### src/rtl/fight_pkg.sv
// Shared fight definitions: player state encodings, frame data, geometry.
package fight_pkg;

    typedef enum logic [3:0] {
        ST_NORMAL    = 4'd0,
        ST_MOVE_FWD  = 4'd1,
        ST_MOVE_BWD  = 4'd2,
        ST_JUMP      = 4'd3,
        ST_ATK_START = 4'd4,
        ST_ATK_ACT   = 4'd5,
        ST_ATK_REC   = 4'd6,
        ST_DIR_START = 4'd7,
        ST_HITSTUN   = 4'd8,
        ST_BLOCKSTUN = 4'd9,
        ST_KO        = 4'd10
    } player_state_e;

    localparam int unsigned POS_W    = 10;
    localparam int unsigned GAP_W    = 11;
    localparam int unsigned STUN_W   = 5;
    localparam int unsigned HEALTH_W = 3;

    localparam int unsigned SPRITE_W     = 64;
    localparam int unsigned REACH_NORMAL = 32;
    localparam int unsigned REACH_DIR    = 48;

    localparam int unsigned HITSTUN_NORMAL   = 12;
    localparam int unsigned HITSTUN_DIR      = 16;
    localparam int unsigned BLOCKSTUN_NORMAL = 8;
    localparam int unsigned BLOCKSTUN_DIR    = 10;

    localparam int unsigned MAX_HEALTH = 3;
    localparam int unsigned DAMAGE     = 1;

endpackage

### src/rtl/hit_resolver_stun_timer.sv
// Loadable stun frame down-counter; expire marks the last stun tick.
module stun_timer
    import fight_pkg::*;
(
    input  logic              clk,
    input  logic              reset,
    input  logic              load_i,
    input  logic [STUN_W-1:0] load_val_i,
    input  logic              en_i,
    output logic [STUN_W-1:0] value_o,
    output logic              expire_o
);

    logic [STUN_W-1:0] value_q;
    logic [STUN_W-1:0] value_d;

    always_comb begin
        value_d = value_q;
        if (load_i) begin
            value_d = load_val_i;
        end else if (en_i && value_q != '0) begin
            value_d = value_q - 1'b1;
        end
    end

    always_ff @(posedge clk or posedge reset) begin
        if (reset) begin
            value_q <= '0;
        end else begin
            value_q <= value_d;
        end
    end

    assign value_o  = value_q;
    assign expire_o = (value_q == STUN_W'(1));

endmodule

### src/rtl/hit_resolver.sv
// Defender hit/block/whiff resolution, stun states and health.
// Optional: define CHIP_DAMAGE_EN for chip damage on blocked directionals.
module hit_resolver
    import fight_pkg::*;
(
    input  logic                clk,
    input  logic                reset,
    input  logic                opp_attack_active,
    input  logic                opp_dir_attack,
    input  logic [POS_W-1:0]    opp_x,
    input  logic [POS_W-1:0]    self_x,
    input  logic                block_req,
    output logic [3:0]          state,
    output logic                stun,
    output logic [STUN_W-1:0]   stun_frames,
    output logic [HEALTH_W-1:0] health,
    output logic                hit_pulse,
    output logic                block_pulse,
    output logic                ko
);

    player_state_e       state_q, state_d;
    logic [HEALTH_W-1:0] health_q, health_d;
    logic                armed_q, armed_d;
    logic                hit_q, hit_d;
    logic                blk_q, blk_d;

    logic [GAP_W-1:0]    front, opp_ext, gap, reach;
    logic                in_range, contact, blocked, in_stun;
    logic [HEALTH_W-1:0] hit_health;

    logic                tmr_load, tmr_en, tmr_expire;
    logic [STUN_W-1:0]   tmr_val;

    assign front   = {1'b0, self_x} + GAP_W'(SPRITE_W);
    assign opp_ext = {1'b0, opp_x};
    assign gap     = (opp_ext < front) ? '0 : opp_ext - front;
    assign reach   = opp_dir_attack ? GAP_W'(REACH_DIR)
                                    : GAP_W'(REACH_NORMAL);
    assign in_range = (gap <= reach);

    assign in_stun = (state_q == ST_HITSTUN) || (state_q == ST_BLOCKSTUN);
    assign contact = opp_attack_active && armed_q && in_range
                     && (state_q != ST_KO);
    assign blocked = block_req && (state_q != ST_HITSTUN);

    assign hit_health = (health_q > HEALTH_W'(DAMAGE))
                      ? health_q - HEALTH_W'(DAMAGE) : '0;

    always_comb begin
        state_d  = state_q;
        health_d = health_q;
        armed_d  = opp_attack_active ? armed_q : 1'b1;
        hit_d    = 1'b0;
        blk_d    = 1'b0;
        tmr_load = 1'b0;
        tmr_val  = '0;
        tmr_en   = 1'b0;
        if (state_q == ST_KO) begin
            state_d = ST_KO;
        end else if (contact) begin
            armed_d = 1'b0;
            if (!blocked) begin
                health_d = hit_health;
                hit_d    = 1'b1;
                tmr_load = 1'b1;
                if (hit_health == '0) begin
                    state_d = ST_KO;
                end else begin
                    state_d = ST_HITSTUN;
                    tmr_val = opp_dir_attack ? STUN_W'(HITSTUN_DIR)
                                             : STUN_W'(HITSTUN_NORMAL);
                end
            end else begin
                state_d  = ST_BLOCKSTUN;
                blk_d    = 1'b1;
                tmr_load = 1'b1;
                tmr_val  = opp_dir_attack ? STUN_W'(BLOCKSTUN_DIR)
                                          : STUN_W'(BLOCKSTUN_NORMAL);
`ifdef CHIP_DAMAGE_EN
                // Chip damage floors at 1 so a block can never KO.
                if (opp_dir_attack && health_q > HEALTH_W'(1)) begin
                    health_d = health_q - HEALTH_W'(1);
                end
`endif
            end
        end else if (in_stun) begin
            tmr_en = 1'b1;
            if (tmr_expire) begin
                state_d = ST_NORMAL;
            end
        end
    end

    always_ff @(posedge clk or posedge reset) begin
        if (reset) begin
            state_q  <= ST_NORMAL;
            health_q <= HEALTH_W'(MAX_HEALTH);
            armed_q  <= 1'b1;
            hit_q    <= 1'b0;
            blk_q    <= 1'b0;
        end else begin
            state_q  <= state_d;
            health_q <= health_d;
            armed_q  <= armed_d;
            hit_q    <= hit_d;
            blk_q    <= blk_d;
        end
    end

    stun_timer u_stun_timer (
        .clk        (clk),
        .reset      (reset),
        .load_i     (tmr_load),
        .load_val_i (tmr_val),
        .en_i       (tmr_en),
        .value_o    (stun_frames),
        .expire_o   (tmr_expire)
    );

    assign state       = state_q;
    assign stun        = in_stun;
    assign health      = health_q;
    assign hit_pulse   = hit_q;
    assign block_pulse = blk_q;
    assign ko          = (state_q == ST_KO);

endmodule
### config.mk
export PLATFORM = asap7
export DESIGN_NAME = hit_resolver
export DESIGN_NICKNAME = d
export VERILOG_FILES = /design/src/rtl/fight_pkg.sv /design/src/rtl/hit_resolver_stun_timer.sv /design/src/rtl/hit_resolver.sv
export SDC_FILE = /design/constraint.sdc
export NUM_CORES = 1
export LEC_CHECK = 0
export ABC_AREA = 0
export BUFFER_PORTS_ARGS = -buffer_cell BUFx2_ASAP7_75t_R
export CAP_MARGIN = 15
export CELL_PAD_IN_SITES_DETAIL_PLACEMENT = 2
export CELL_PAD_IN_SITES_GLOBAL_PLACEMENT = 2
export CORE_MARGIN = 1
export CORE_UTILIZATION = 35
export CORNER = BC
export CTS_CLUSTER_SIZE = 10
export DETAILED_ROUTE_END_ITERATION = 16
export PLACE_DENSITY_LB_ADDON = 0.1
export SYNTH_ARGS = -nofsm -noshare
export SYNTH_HDL_FRONTEND = slang
export SYNTH_SLANG_ARGS = --single-unit
### constraint.sdc
# times in ps, capacitances in fF
create_clock -name clk -period 300 [get_ports clk]
set_clock_uncertainty 5 [all_clocks]
set_input_delay 0 -clock clk [delete_from_list [all_inputs] [get_ports clk]]
set_output_delay 0 -clock clk [all_outputs]
set_load 5 [all_outputs]
* Yosys cells after proc, flatten, opt, wreduce, memory -nomap -nowiden
Cells that the tools add are included. Widths: inputs -> output; s select.
Word-level totals: bits in registers 15, input bits 25, output and inout bits 16, word-level logic and storage cells 65
Cells by class: $add $sub $neg 4, magnitude comparators 3, equality and inequality tests 6, muxes and demuxes 31, bitwise gates (word level) 2, reductions and logical operators 13
Operators with widths (number):
- $mux 5 | 8
- $mux 4 | 5
- $mux 1 | 14
- $eq 4x4->1 const B | 3
- $add 10x7->11 const B | 1
- $le 11x6->1 | 1
- $lt 10x11->1 | 1
- $mux 11 | 1
- $sub 10x11->11 | 1
- $ne 4x4->1 const B | 2
- $reduce_bool 3->1 | 2
- $eq 5x1->1 const B | 1
- $logic_and 1x1->1 | 5
- $reduce_bool 5->1 | 1
- $sub 5x1->5 const B | 1
- $mux 2 | 2
- $gt 3x1->1 const B | 1
- $logic_not 3->1 | 1
- $mux 3 | 1
- $reduce_and 3->1 | 1
- $sub 3x1->3 const B | 1
- $not 1->1 | 2
- $reduce_and 2->1 | 1
- $reduce_bool 2->1 | 1
- $logic_or 1x1->1 | 1

* Longest topological paths before layout
Gate-level depths: netlist (run 1).
depth after elaboration 11, mapped depth 11, mapped depth without buffers 10

* By module
A second synthesis (run 1) with hierarchy kept.
Second synthesis, totals: cells, all modules 196, area, all modules 24.480 um^2
By module, submodules not included:
- hit_resolver | times used 1, cells an instance 159, area each 19.450 um^2, sequential area each 3.412 um^2
- stun_timer | times used 1, cells an instance 37, area each 5.030 um^2, sequential area each 1.895 um^2

* Worst setup path before layout (run 1)
OpenSTA, ideal clock, no wires.
path kind input to register, start point input port opp_x[3], end point register state_q[1], in the netlist state[1], library setup time 14.7 ps, arrival 215.0 ps, required time 280.3 ps, setup slack 65.3 ps, stages on the path 10, path buffers 1, path through BUFx6f XOR2x1 AO211x2 AO31x2 AO211x2 AO221x1 OA31x2 AO31x2 AND5x1 AO21x2
Between the ends: longest elaborated chain between the ends 7, elaborated cells between the ends (all ways) 11, classes of those cells add/sub: 1; order compare: 2; mux: 3; reduce/logical: 5
Ends and longest elaborated chain:
- start, declared | line hit_resolver.sv:10 | input logic [POS_W-1:0] opp_x,
- $sub 10x11->11 / $lt 10x11->1 (equally long branches) | line hit_resolver.sv:37 | assign gap = (opp_ext < front) ? '0 : opp_ext - front;
- $mux 11 (*) | line hit_resolver.sv:37
- $le 11x6->1 (*) | line hit_resolver.sv:40 | assign in_range = (gap <= reach);
- $logic_and 1x1->1 (*) | line hit_resolver.sv:43 | assign contact = opp_attack_active && armed_q && in_range
- $logic_and 1x1->1 (*) | line hit_resolver.sv:44 | && (state_q != ST_KO);
- $reduce_bool 3->1 (no line) / $mux 4 (equally long branches)
- $reduce_and 2->1 (no line) / $mux 4 (equally long branches)
- end signal, assigned | line hit_resolver.sv:103 | state_q <= state_d;
- end, declared | line hit_resolver.sv:22 | player_state_e state_q, state_d;
Mark *: on every way between the ends. The rest lies on a longest branch, timed or not. A chain may end at the register's enable or synchronous reset.

* Final worst setup path (run 1)
Same ends and word-level chain as after synthesis.

==> results.json, run 1 <==
{
  "max_stage_delay_ps": 34,
  "dp_cells": 308,
  "fp.dieArea_um2": 110,
  "cts_tree": "done",
  "path_delay_family": "compound AO/OA/AOI/OAI gates",
  "cpMaxStageDelayCell": "AO31x2",
  "finalSetupViolations": 0,
  "nets": 284,
  "busiest_layer": "M2",
  "post_drt_wl_per_cell_um": 1.67,
  "critical_path_class": "input pin to register",
  "critical_path_arrival_ps": 238,
  "cts_buffers": 3,
  "dr_wl_m4_um": 32,
  "worst_pin_slew_ps": 93.0,
  "cts-root-buf": "BUFx2",
  "grt_use_total_pct": 6.02,
  "path_depth": 10,
  "p_per_area_nw_per_um2": 15700,
  "antenna_cells": 0,
  "p_leak_nw": 17.1,
  "maxSlewHeadroom_pct": 70.9,
  "ios": 41,
  "cts.sinks": 14,
  "initial_core_util_pct": 35.7,
  "rsz0062_at_grt": "false",
  "fin_ws_ps": 75.1,
  "grt_util_m4_pct": 1.95,
  "rows": 31,
  "area_growth_pct": 22.0,
  "period_share_pct": 75.0,
  "clockBufferDepth": 2,
  "synthFlopType": "DFFASRHQNx1",
  "placed_area_um2": 29.7,
  "dr.pass1.iters": 2,
  "vias_per_cell": 6.24,
  "crit_buf_inv": 1,
  "syn_area_per_cell_um2": 0.125,
  "path_max_fanout": 10,
  "synth_area_um2": 25.2,
  "grt_pass1_wl_um": 878,
  "path_cells": "BUFx2 > XOR2x1 > AO211x2 > AO31x2 > AO211x2 > AND3x1 > OA31x2 > AO31x2 > AND5x1 > AO21x2",
  "fp.coreArea_um2": 70.5,
  "vdd_drop_max_v": 0.00317,
  "wl_m2_um": 239,
  "drcViolationCount": 0,
  "use_m3_pct": 11.5,
  "final_area_um2": 30.7,
  "drv_cap": 0,
  "antenna_left": 0,
  "grt-ovfl-total": 0,
  "clk_latency_ps": 32,
  "fin_setup_tns_ps": 0,
  "die_w_um": 10.5,
  "clock.fmax_ghz": 4.45,
  "routed_wl_um": 533,
  "end_kind": "register",
  "grt_max_degree": 15,
  "synth-seq-area-share_pct": 21.1,
  "outcome": "finished, final reports clean",
  "clk_pin_slew_ps": 20,
  "hold_path_depth": 4,
  "worst_setup_path_start_kind": "input pin",
  "synthArstFlopShare_pct": 100,
  "grt_pass1_vias": 1986,
  "ctsResizeCount": 0,
  "num_vias": 1998,
  "m2_usage_pct": 14.5,
  "worst_hold_path_type": "input pin to register",
  "min_period_ps": 225,
  "h-tree-depth": 1,
  "final_util_pct": 43.6,
  "finalHoldViolCount": 0,
  "r2r_cells": 6,
  "ys_types": 46,
  "post-cts-setup-buffers": 0,
  "fin_cells": 320,
  "worst_ep_required_time_ps": 313,
  "yosys_register_bits": 14,
  "yosys_warnings": 1,
  "syn_inst": 201,
  "finalMaxSlewViolations": 0,
  "drt_iter0_markers": 36,
  "gp_congestion": 0.533,
  "dr_wl_m3_um": 244,
  "io_buffers": 39,
  "drive_gt1_share_pct": 45.3,
  "dp_hpwl_um": 429,
  "die_height_um": 10.5,
  "dp_slack_ps": 43.7
}
## logic make-up (layout without fill, tap and decap cells)
logic type	count (synthesis)	count (layout)	synth area share [%]
buffers and inverters	39	83	8.40
and+or+nand+nor	74	74	29.2
xor gates and xnor gates	18	18	11.5
adders and majority gates	2	2	1.04
AOI/OAI and AO/OA	52	52	28.4
DFF	14	14	21.1
other	2	15	0.347
## worst min-delay path, delay by kind of cell
kind	cells	cell delay [ps]
simple gates	1	13
buf+inv	2	26
compound gates	1	13
## area by class of cell
class                      instances  area, µm²
clock buffer                       4      0.394
fill                             486       39.8
inverter                          32       1.46
multi-input combinational        146       17.7
sequential                        14       5.31
tap                               62       1.81
tie                               15      0.656
timing repair buffer              47       3.43
## layer usage
| metal | share of wire [%] | vias to the layer above |
|---|---|---|
| M7 | 0 | - |
| M6 | 0 | 0 |
| M5 | 3.0 | 0 |
| M4 | 6.0 | 27 |
| M3 | 46 | 73 |
| M2 | 45 | 1102 |
| M1 | - | 796 |
## power by group
part	total, W	switching [W]	internal (W)
combinational	0.000314	0.000168	0.000146
clock	0.0000525	0.0000241	0.0000284
sequential	0.000114	0.0000251	0.0000891
total	0.000481	0.000217	0.000264
## per-stage QoR
step,power [W],hold WS (ps)
6_report,0.000481,1.67
5_1_grt,0.000500,1.92
4_1_cts,0.000484,0.791
3_5_place_dp,0.000427,4.57
3_3_place_gp,0.000427,4.42
2_1_floorplan,0.000372,-9.53
## cells in the mapped netlist, types with 3 or more instances
master,number,share of area (%)
AO21x2,5,2.0
AND4x2,3,1.4
AO31x2,5,4.6
AND3x1,14,4.9
NOR2x1,9,3.1
OA211x2,6,2.8
AND2x2,11,3.8
NAND3x1,3,1.9
XNOR2x2,10,6.4
AOI211x1,3,2.1
OAI21x1,4,1.9
OA21x2,5,2.0
XOR2x2,7,4.5
NAND2x1,13,4.5
OR3x1,5,1.7
DFFASRHQNx1,14,21
AO21x1,7,2.4
AND5x1,3,1.4
BUFx2,3,0.87
AOI21x1,4,1.9
AO221x1,3,1.7
AND4x1,3,1.2
INVx1,30,5.2
## path summary, 6_finish.rpt
| path | from | end | slack (ps) |
|---|---|---|---|
| setup / recovery | opp_x[3] | state[1] | 75 |
| hold / removal | opp_dir_attack | u_stun_timer.value_o[1] | 2 |
| setup reg to reg | state[3] | health[1] | 93 |
| hold reg to reg | state[3] | state[3] | 34 |
| max in group asynchronous | reset | armed_q | 242 |
| min in group asynchronous | reset | state[0] | 4 |
## timing repair
item                       in CTS  in global routing
setup endpoints to repair       0                  0
hold buffers                    8                  0
hold endpoints to repair       20                  0
## placed cells by master, fill, tap and decap left out, types with 3 or more instances in the layout
| master | synthesis | routed |
|---|---|---|
| AND4x2 | 3 | 3 |
| BUFx2 | 3 | 50 |
| INVx1 | 30 | 30 |
| AO31x2 | 5 | 5 |
| NAND3x1 | 3 | 3 |
| NAND2x1 | 13 | 13 |
| AOI211x1 | 3 | 3 |
| OA211x2 | 6 | 6 |
| OA21x2 | 5 | 5 |
| OAI21x1 | 4 | 4 |
| OR3x1 | 5 | 5 |
| AOI21x1 | 4 | 4 |
| NOR2x1 | 9 | 9 |
| AO21x1 | 7 | 7 |
| AND5x1 | 3 | 3 |
| DFFASRHQNx1 | 14 | 14 |
| AO221x1 | 3 | 3 |
| XNOR2x2 | 10 | 10 |
| AND2x2 | 11 | 11 |
| TIEHIx1 | 1 | 14 |
| AND3x1 | 14 | 14 |
| AND4x1 | 3 | 3 |
| AO21x2 | 5 | 5 |
| XOR2x2 | 7 | 7 |
## flip-flops by register name, indices dropped and copies added, names as in the netlist
register	cells
u_stun_timer.value_o	5
health	3
state	3
armed_q	1
block_pulse	1
hit_pulse	1
Power figures use the tool's default switching activity.
==> run 2, diff against run 1 <==
--- a/config.mk
+++ b/config.mk
@@ -11,7 +11,7 @@
 export CELL_PAD_IN_SITES_DETAIL_PLACEMENT = 2
 export CELL_PAD_IN_SITES_GLOBAL_PLACEMENT = 2
 export CORE_MARGIN = 1
-export CORE_UTILIZATION = 35
+export CORE_UTILIZATION = 32
 export CORNER = BC
 export CTS_CLUSTER_SIZE = 10
 export DETAILED_ROUTE_END_ITERATION = 16
==> constraint.sdc (replaced) <==
# times in ps, capacitances in fF
create_clock -name clk -period 185 [get_ports clk]
set_clock_uncertainty 5 [all_clocks]
set_input_delay 0 -clock clk [delete_from_list [all_inputs] [get_ports clk]]
set_output_delay 0 -clock clk [all_outputs]
set_load 5 [all_outputs]
==> run 2 against run 1 <==
The flow now finishes with violations (setup timing). Power up 91%. Global-route usage is 0.81 points higher. Worst hold slack worse by 0.16 ps. Critical path type unchanged. Highest routed layer unchanged.
==> results.json, run 2 (synthesized netlist as in run 1, its figures left out) <==
{
  "drive_gt1_share_pct": 58.4,
  "fin_ws_ps": -14.6,
  "h-tree-depth": 1,
  "clockBufferDepth": 2,
  "cts.sinks": 14,
  "dp_slack_ps": -60.9,
  "worst_ep_required_time_ps": 198,
  "ios": 41,
  "hold_slack_ps": 1.51,
  "die_w_um": 10.9,
  "maxSlewHeadroom_pct": 69.7,
  "fin_cells": 384,
  "largest_register_ffs": 5,
  "io_buffers": 39,
  "grt_use_total_pct": 6.83,
  "fp.dieArea_um2": 118,
  "die_height_um": 10.9,
  "rsz0062_at_grt": "true",
  "multiInputGateArea_um2": 18.3,
  "power_w": 0.000916,
  "post_drt_wl_per_cell_um": 1.64,
  "dp_hpwl_um": 516,
  "p_per_area_nw_per_um2": 24200,
  "gp_congestion": 0.523,
  "fp.coreArea_um2": 76.0,
  "vias_per_cell": 5.82,
  "crit_buf_inv": 2,
  "min_period_ps": 200,
  "outcome": "finished, violations left",
  "p_leak_nw": 23.4,
  "grt_pass1_vias": 2375,
  "clk_latency_ps": 32,
  "finalSetupViolations": 13,
  "worst_pin_slew_ps": 96.8,
  "cpMaxStageDelayCell": "AND4x1",
  "worst_setup_path_start_kind": "input pin",
  "antenna_cells": 0,
  "critical_path_arrival_ps": 213,
  "critical_path_class": "input pin to register",
  "period_share_pct": 108,
  "area_growth_pct": 50.1,
  "fillers": 566,
  "clock.fmax_ghz": 5.01,
  "layout_commonest_cell": "BUFx3",
  "cts-root-buf": "BUFx2",
  "path_cells": "BUFx12f > XOR2x2 > AO211x2 > AO31x2 > AO211x2 > OR2x6 > AND4x1 > AO31x2 > NAND2x2 > BUFx3 > OAI21x1",
  "violations": "setup timing",
  "drcViolationCount": 0,
  "vdd_drop_max_v": 0.00560,
  "routed_wl_um": 631,
  "max_stage_delay_ps": 29,
  "rows": 32,
  "dp_cells": 362,
  "grt-ovfl-total": 0,
  "end_kind": "register",
  "cts_tree": "done",
  "finalHoldViolCount": 0,
  "clk_pin_slew_ps": 19,
  "nets": 346,
  "cts_buffers": 3,
  "path_max_fanout": 8,
  "seqCellArea_um2": 5.31,
  "final_util_pct": 49.7,
  "worst_hold_path_type": "input pin to register",
  "grt_pass1_wl_um": 1090,
  "grt_max_degree": 15,
  "drv_cap": 0,
  "num_vias": 2233,
  "finalMaxSlewViolations": 0,
  "path_delay_family": "compound AO/OA/AOI/OAI gates",
  "antenna_left": 0,
  "dr.pass1.iters": 3,
  "initial_core_util_pct": 33.1,
  "drt_iter0_markers": 30,
  "final_cell_mix": "59 x BUFx3, 40 x BUFx2, 27 x INVx1"
}
-- run 2: cell count changes in the layout (fill, tap and decap cells not counted), moves of 2 or more --
cell and delta:
NAND2x2 +3, INVx2 +2, BUFx2 -10, BUFx3 +59, NAND2x1 -3, BUFx6f +8
INVx1 -3, BUFx12f +2, BUFx4f +2
-- run 2: layout make-up --
cell class / count / share of cell area (%)
flip-flops and latches: 14 / 14.0
well taps: 64 / 4.94
inverters: 32 / 4.01
clock buffers: 4 / 1.04
multi-input cells: 147 / 48.4
tie cells: 15 / 1.74
repair buffers: 108 / 25.9
-- run 2: power by group --
group / leakage, nW / switching, W / internal, W
Combinational: 21.6 / 0.000327 / 0.000336
Sequential: 1.54 / 0.0000234 / 0.000144
Clock: 0.283 / 0.0000402 / 0.0000461
Total: 23.4 / 0.000390 / 0.000526
-- run 2: per-layer routing --
metal	wire length, µm	GRT usage [%]
M7	0	0
M6	0	0
M5	15	1.46
M4	27	1.64
M3	327	15.2
M2	260	14.5
-- run 2: final timing paths --
path | depth (start not counted) | slack (ps) | start | end
max | 11 | -15 | opp_x[4] | state[3]
min in group asynchronous | 4 | 5 | reset | block_pulse
min | 4 | 2 | opp_dir_attack | u_stun_timer.value_o[1]
max in group asynchronous | 4 | 128 | reset | health[0]
max reg2reg | 6 | 7 | state[1] | u_stun_timer.value_o[4]
min reg2reg | 1 | 40 | armed_q | armed_q
-- run 2: repair_timing --
action	4_1_cts	5_1_grt
endpoints found under the hold margin	20	0
hold buffers	8	0
setup endpoints to repair	14	13
resized for setup	28	4
setup buffers	8	1
gates cloned	1	0
pin swaps	22	12
-- run 2: worst register-to-register path: stages, from the launching register on --
cell and delay (ps):
DFFASRHQNx1 45, INVx1 14, AND3x2 26, NOR3x2 14, BUFx3 20, NAND2x2 19
AO32x1 22
-- run 2: per-stage QoR --
step	instance area, µm²	TNS [ps]
floorplan	26.1	-449
global placement	34.7	-677
detailed placement	34.7	-723
CTS	37.6	-82.1
global route	37.8	-150
finish	37.8	-117
==> run 3, diff against run 2 <==
--- a/config.mk
+++ b/config.mk
@@ -11,8 +11,9 @@
 export CELL_PAD_IN_SITES_DETAIL_PLACEMENT = 2
 export CELL_PAD_IN_SITES_GLOBAL_PLACEMENT = 2
 export CORE_MARGIN = 1
-export CORE_UTILIZATION = 32
+export CORE_UTILIZATION = 33
 export CORNER = BC
+export CTS_BUF_LIST = BUFx8_ASAP7_75t_R
 export CTS_CLUSTER_SIZE = 10
 export DETAILED_ROUTE_END_ITERATION = 16
 export PLACE_DENSITY_LB_ADDON = 0.1
==> run 3 against run 2 <==
The run still ends with setup timing unresolved. First-iteration DRC count is 27% higher. Design area is 1.0% higher. Worst hold slack better by 1.5 ps. Clock-buffer cell count stayed put. Sequential share of layout area is 0.14 points lower. Worst setup slack better by 3.8 ps. Flip-flop and latch count stayed put. Routed wire length is 6.5% higher. Global-route usage is 0.65 points higher. Clock power is 65% higher. Maximum frequency is 2.0% higher. Via count is 2.3% higher. Highest routed layer unchanged.
==> results.json, run 3 (synthesized netlist as in run 1, its figures left out) <==
{
  "rows": 32,
  "area_growth_pct": 51.6,
  "period_share_pct": 106,
  "initial_core_util_pct": 33.5,
  "path_cells": "BUFx3 > XOR2x2 > OR4x1 > AND3x1 > AO211x2 > AND3x1 > OA31x2 > AO31x2 > NAND2x2 > BUFx3 > OAI21x1",
  "m2_usage_pct": 15.5,
  "power_frac_comb_pct": 68.0,
  "min_period_ps": 196,
  "end_kind": "register",
  "outcome": "finished, violations left",
  "h-tree-depth": 1,
  "clk_latency_ps": 33,
  "clock.fmax_ghz": 5.11,
  "clockBufferDepth": 2,
  "die_height_um": 10.7,
  "clk_pin_slew_ps": 10,
  "drcViolationCount": 0,
  "finalMaxSlewViolations": 0,
  "dr.pass1.iters": 4,
  "antenna_left": 0,
  "worst_hold_path_type": "input pin to register",
  "cts.sinks": 14,
  "cpMaxStageDelayCell": "AO31x2",
  "critical_path_class": "input pin to register",
  "antenna_cells": 0,
  "final_cell_mix": "62 x BUFx3, 37 x BUFx2, 27 x INVx1",
  "grt_max_degree": 15,
  "power_w": 0.000975,
  "ios": 41,
  "largest_register_ffs": 5,
  "fin_setup_tns_ps": -82.3,
  "seqPwrFrac_pct": 17.4,
  "post_drt_wl_per_cell_um": 1.74,
  "p_sw_w": 0.000396,
  "cts_tree": "done",
  "path_max_fanout": 8,
  "fin_cells": 386,
  "cts-root-buf": "BUFx8",
  "finalSetupViolations": 12,
  "nets": 348,
  "dp_cells": 363,
  "maxSlewHeadroom_pct": 69.2,
  "p_leak_nw": 23.8,
  "critical_path_arrival_ps": 210,
  "pwr-share-clk_pct": 14.6,
  "routed_wl_um": 672,
  "grt_use_total_pct": 7.48,
  "fp.coreArea_um2": 75.1,
  "use_m3_pct": 16.9,
  "grt-ovfl-total": 0,
  "cts_buffers": 3,
  "seqCellArea_um2": 5.31,
  "multiInputGateArea_um2": 18.2,
  "fin_ws_ps": -10.7,
  "grt_pass1_vias": 2392,
  "finalHoldViolCount": 0,
  "drv_cap": 0,
  "grt_util_m4_pct": 1.79,
  "gp_congestion": 0.537,
  "drt_iter0_markers": 38,
  "max_stage_delay_ps": 29,
  "violations": "setup timing",
  "num_vias": 2285,
  "vdd_drop_max_v": 0.00603,
  "p_per_area_nw_per_um2": 25500,
  "intPower_w": 0.000579,
  "layout_commonest_cell": "BUFx3",
  "fp.dieArea_um2": 115,
  "grt_pass1_wl_um": 1100,
  "fillers": 540,
  "vias_per_cell": 5.92,
  "busiest_layer": "M3",
  "worst_setup_path_start_kind": "input pin",
  "rsz0062_at_grt": "true",
  "worst_pin_slew_ps": 98.4,
  "sw_frac_of_total_pct": 40.6,
  "worst_ep_required_time_ps": 199,
  "dp_hpwl_um": 523,
  "drive_gt1_share_pct": 58.4,
  "io_buffers": 39,
  "die_w_um": 10.7
}
run 3: layout make-up:
cell class | instances | share of cell area, %
inverter | 32 | 4.01
timing repair buffer | 110 | 25.9
sequential | 14 | 13.9
clock buffer | 4 | 1.83
tie | 15 | 1.72
tap | 64 | 4.89
multi-input combinational | 147 | 47.7
run 3: path summary, 6_finish.rpt:
path	startpoint	to	slack [ps]	depth (start not counted)
setup / recovery	self_x[8]	state[3]	-11	11
hold / removal	opp_dir_attack	u_stun_timer.value_o[1]	3	4
setup reg to reg	state[3]	state[0]	5	7
hold reg to reg	armed_q	armed_q	41	1
max in group asynchronous	reset	health[0]	125	4
min in group asynchronous	reset	block_pulse	8	4
run 3: repair_timing:
action / in CTS / in global routing
hold endpoints to repair: 18 / 0
hold buffers: 8 / 0
resized for setup: 27 / 4
pin swaps: 26 / 15
cloned: 1 / 0
setup buffers: 7 / 3
endpoints found under the setup margin: 14 / 13
run 3: layer usage:
layer / routed length, µm / up-vias
M6: 0 / 0
M3: 356 / 90
M1: - / 926
M2: 258 / 1243
M7: 0 / -
M4: 35 / 26
M5: 21 / 0
run 3: power groups by stage:
stage	combinational [W]	sequential, W	clock (W)
floorplan	0.000436	0.000177	0
global placement	0.000627	0.000170	0
detailed placement	0.000632	0.000171	0
CTS	0.000660	0.000169	0.000142
global route	0.000692	0.000171	0.000146
finish	0.000663	0.000170	0.000142
run 3: critical path: cells and delay by family:
kind / cells / cell delay, ps
compound gates: 4 / 78
simple gates: 4 / 70
buf+inv: 2 / 31
xor+xnor: 1 / 28
run 3: through the flow:
| step | setup WS, ps | hold WS, ps | area, µm² | util, % |
|---|---|---|---|---|
| 5_1_grt | -13.5 | 2.88 | 38.2 | 50.8 |
| 3_5_place_dp | -60.9 | 4.36 | 34.8 | 46.3 |
| 6_report | -10.7 | 2.98 | 38.2 | 50.8 |
| 2_1_floorplan | -45.8 | -9.53 | 26.1 | - |
| 3_3_place_gp | -55.8 | 3.64 | 34.8 | 46.3 |
| 4_1_cts | -10.2 | 2.12 | 37.8 | 50.3 |
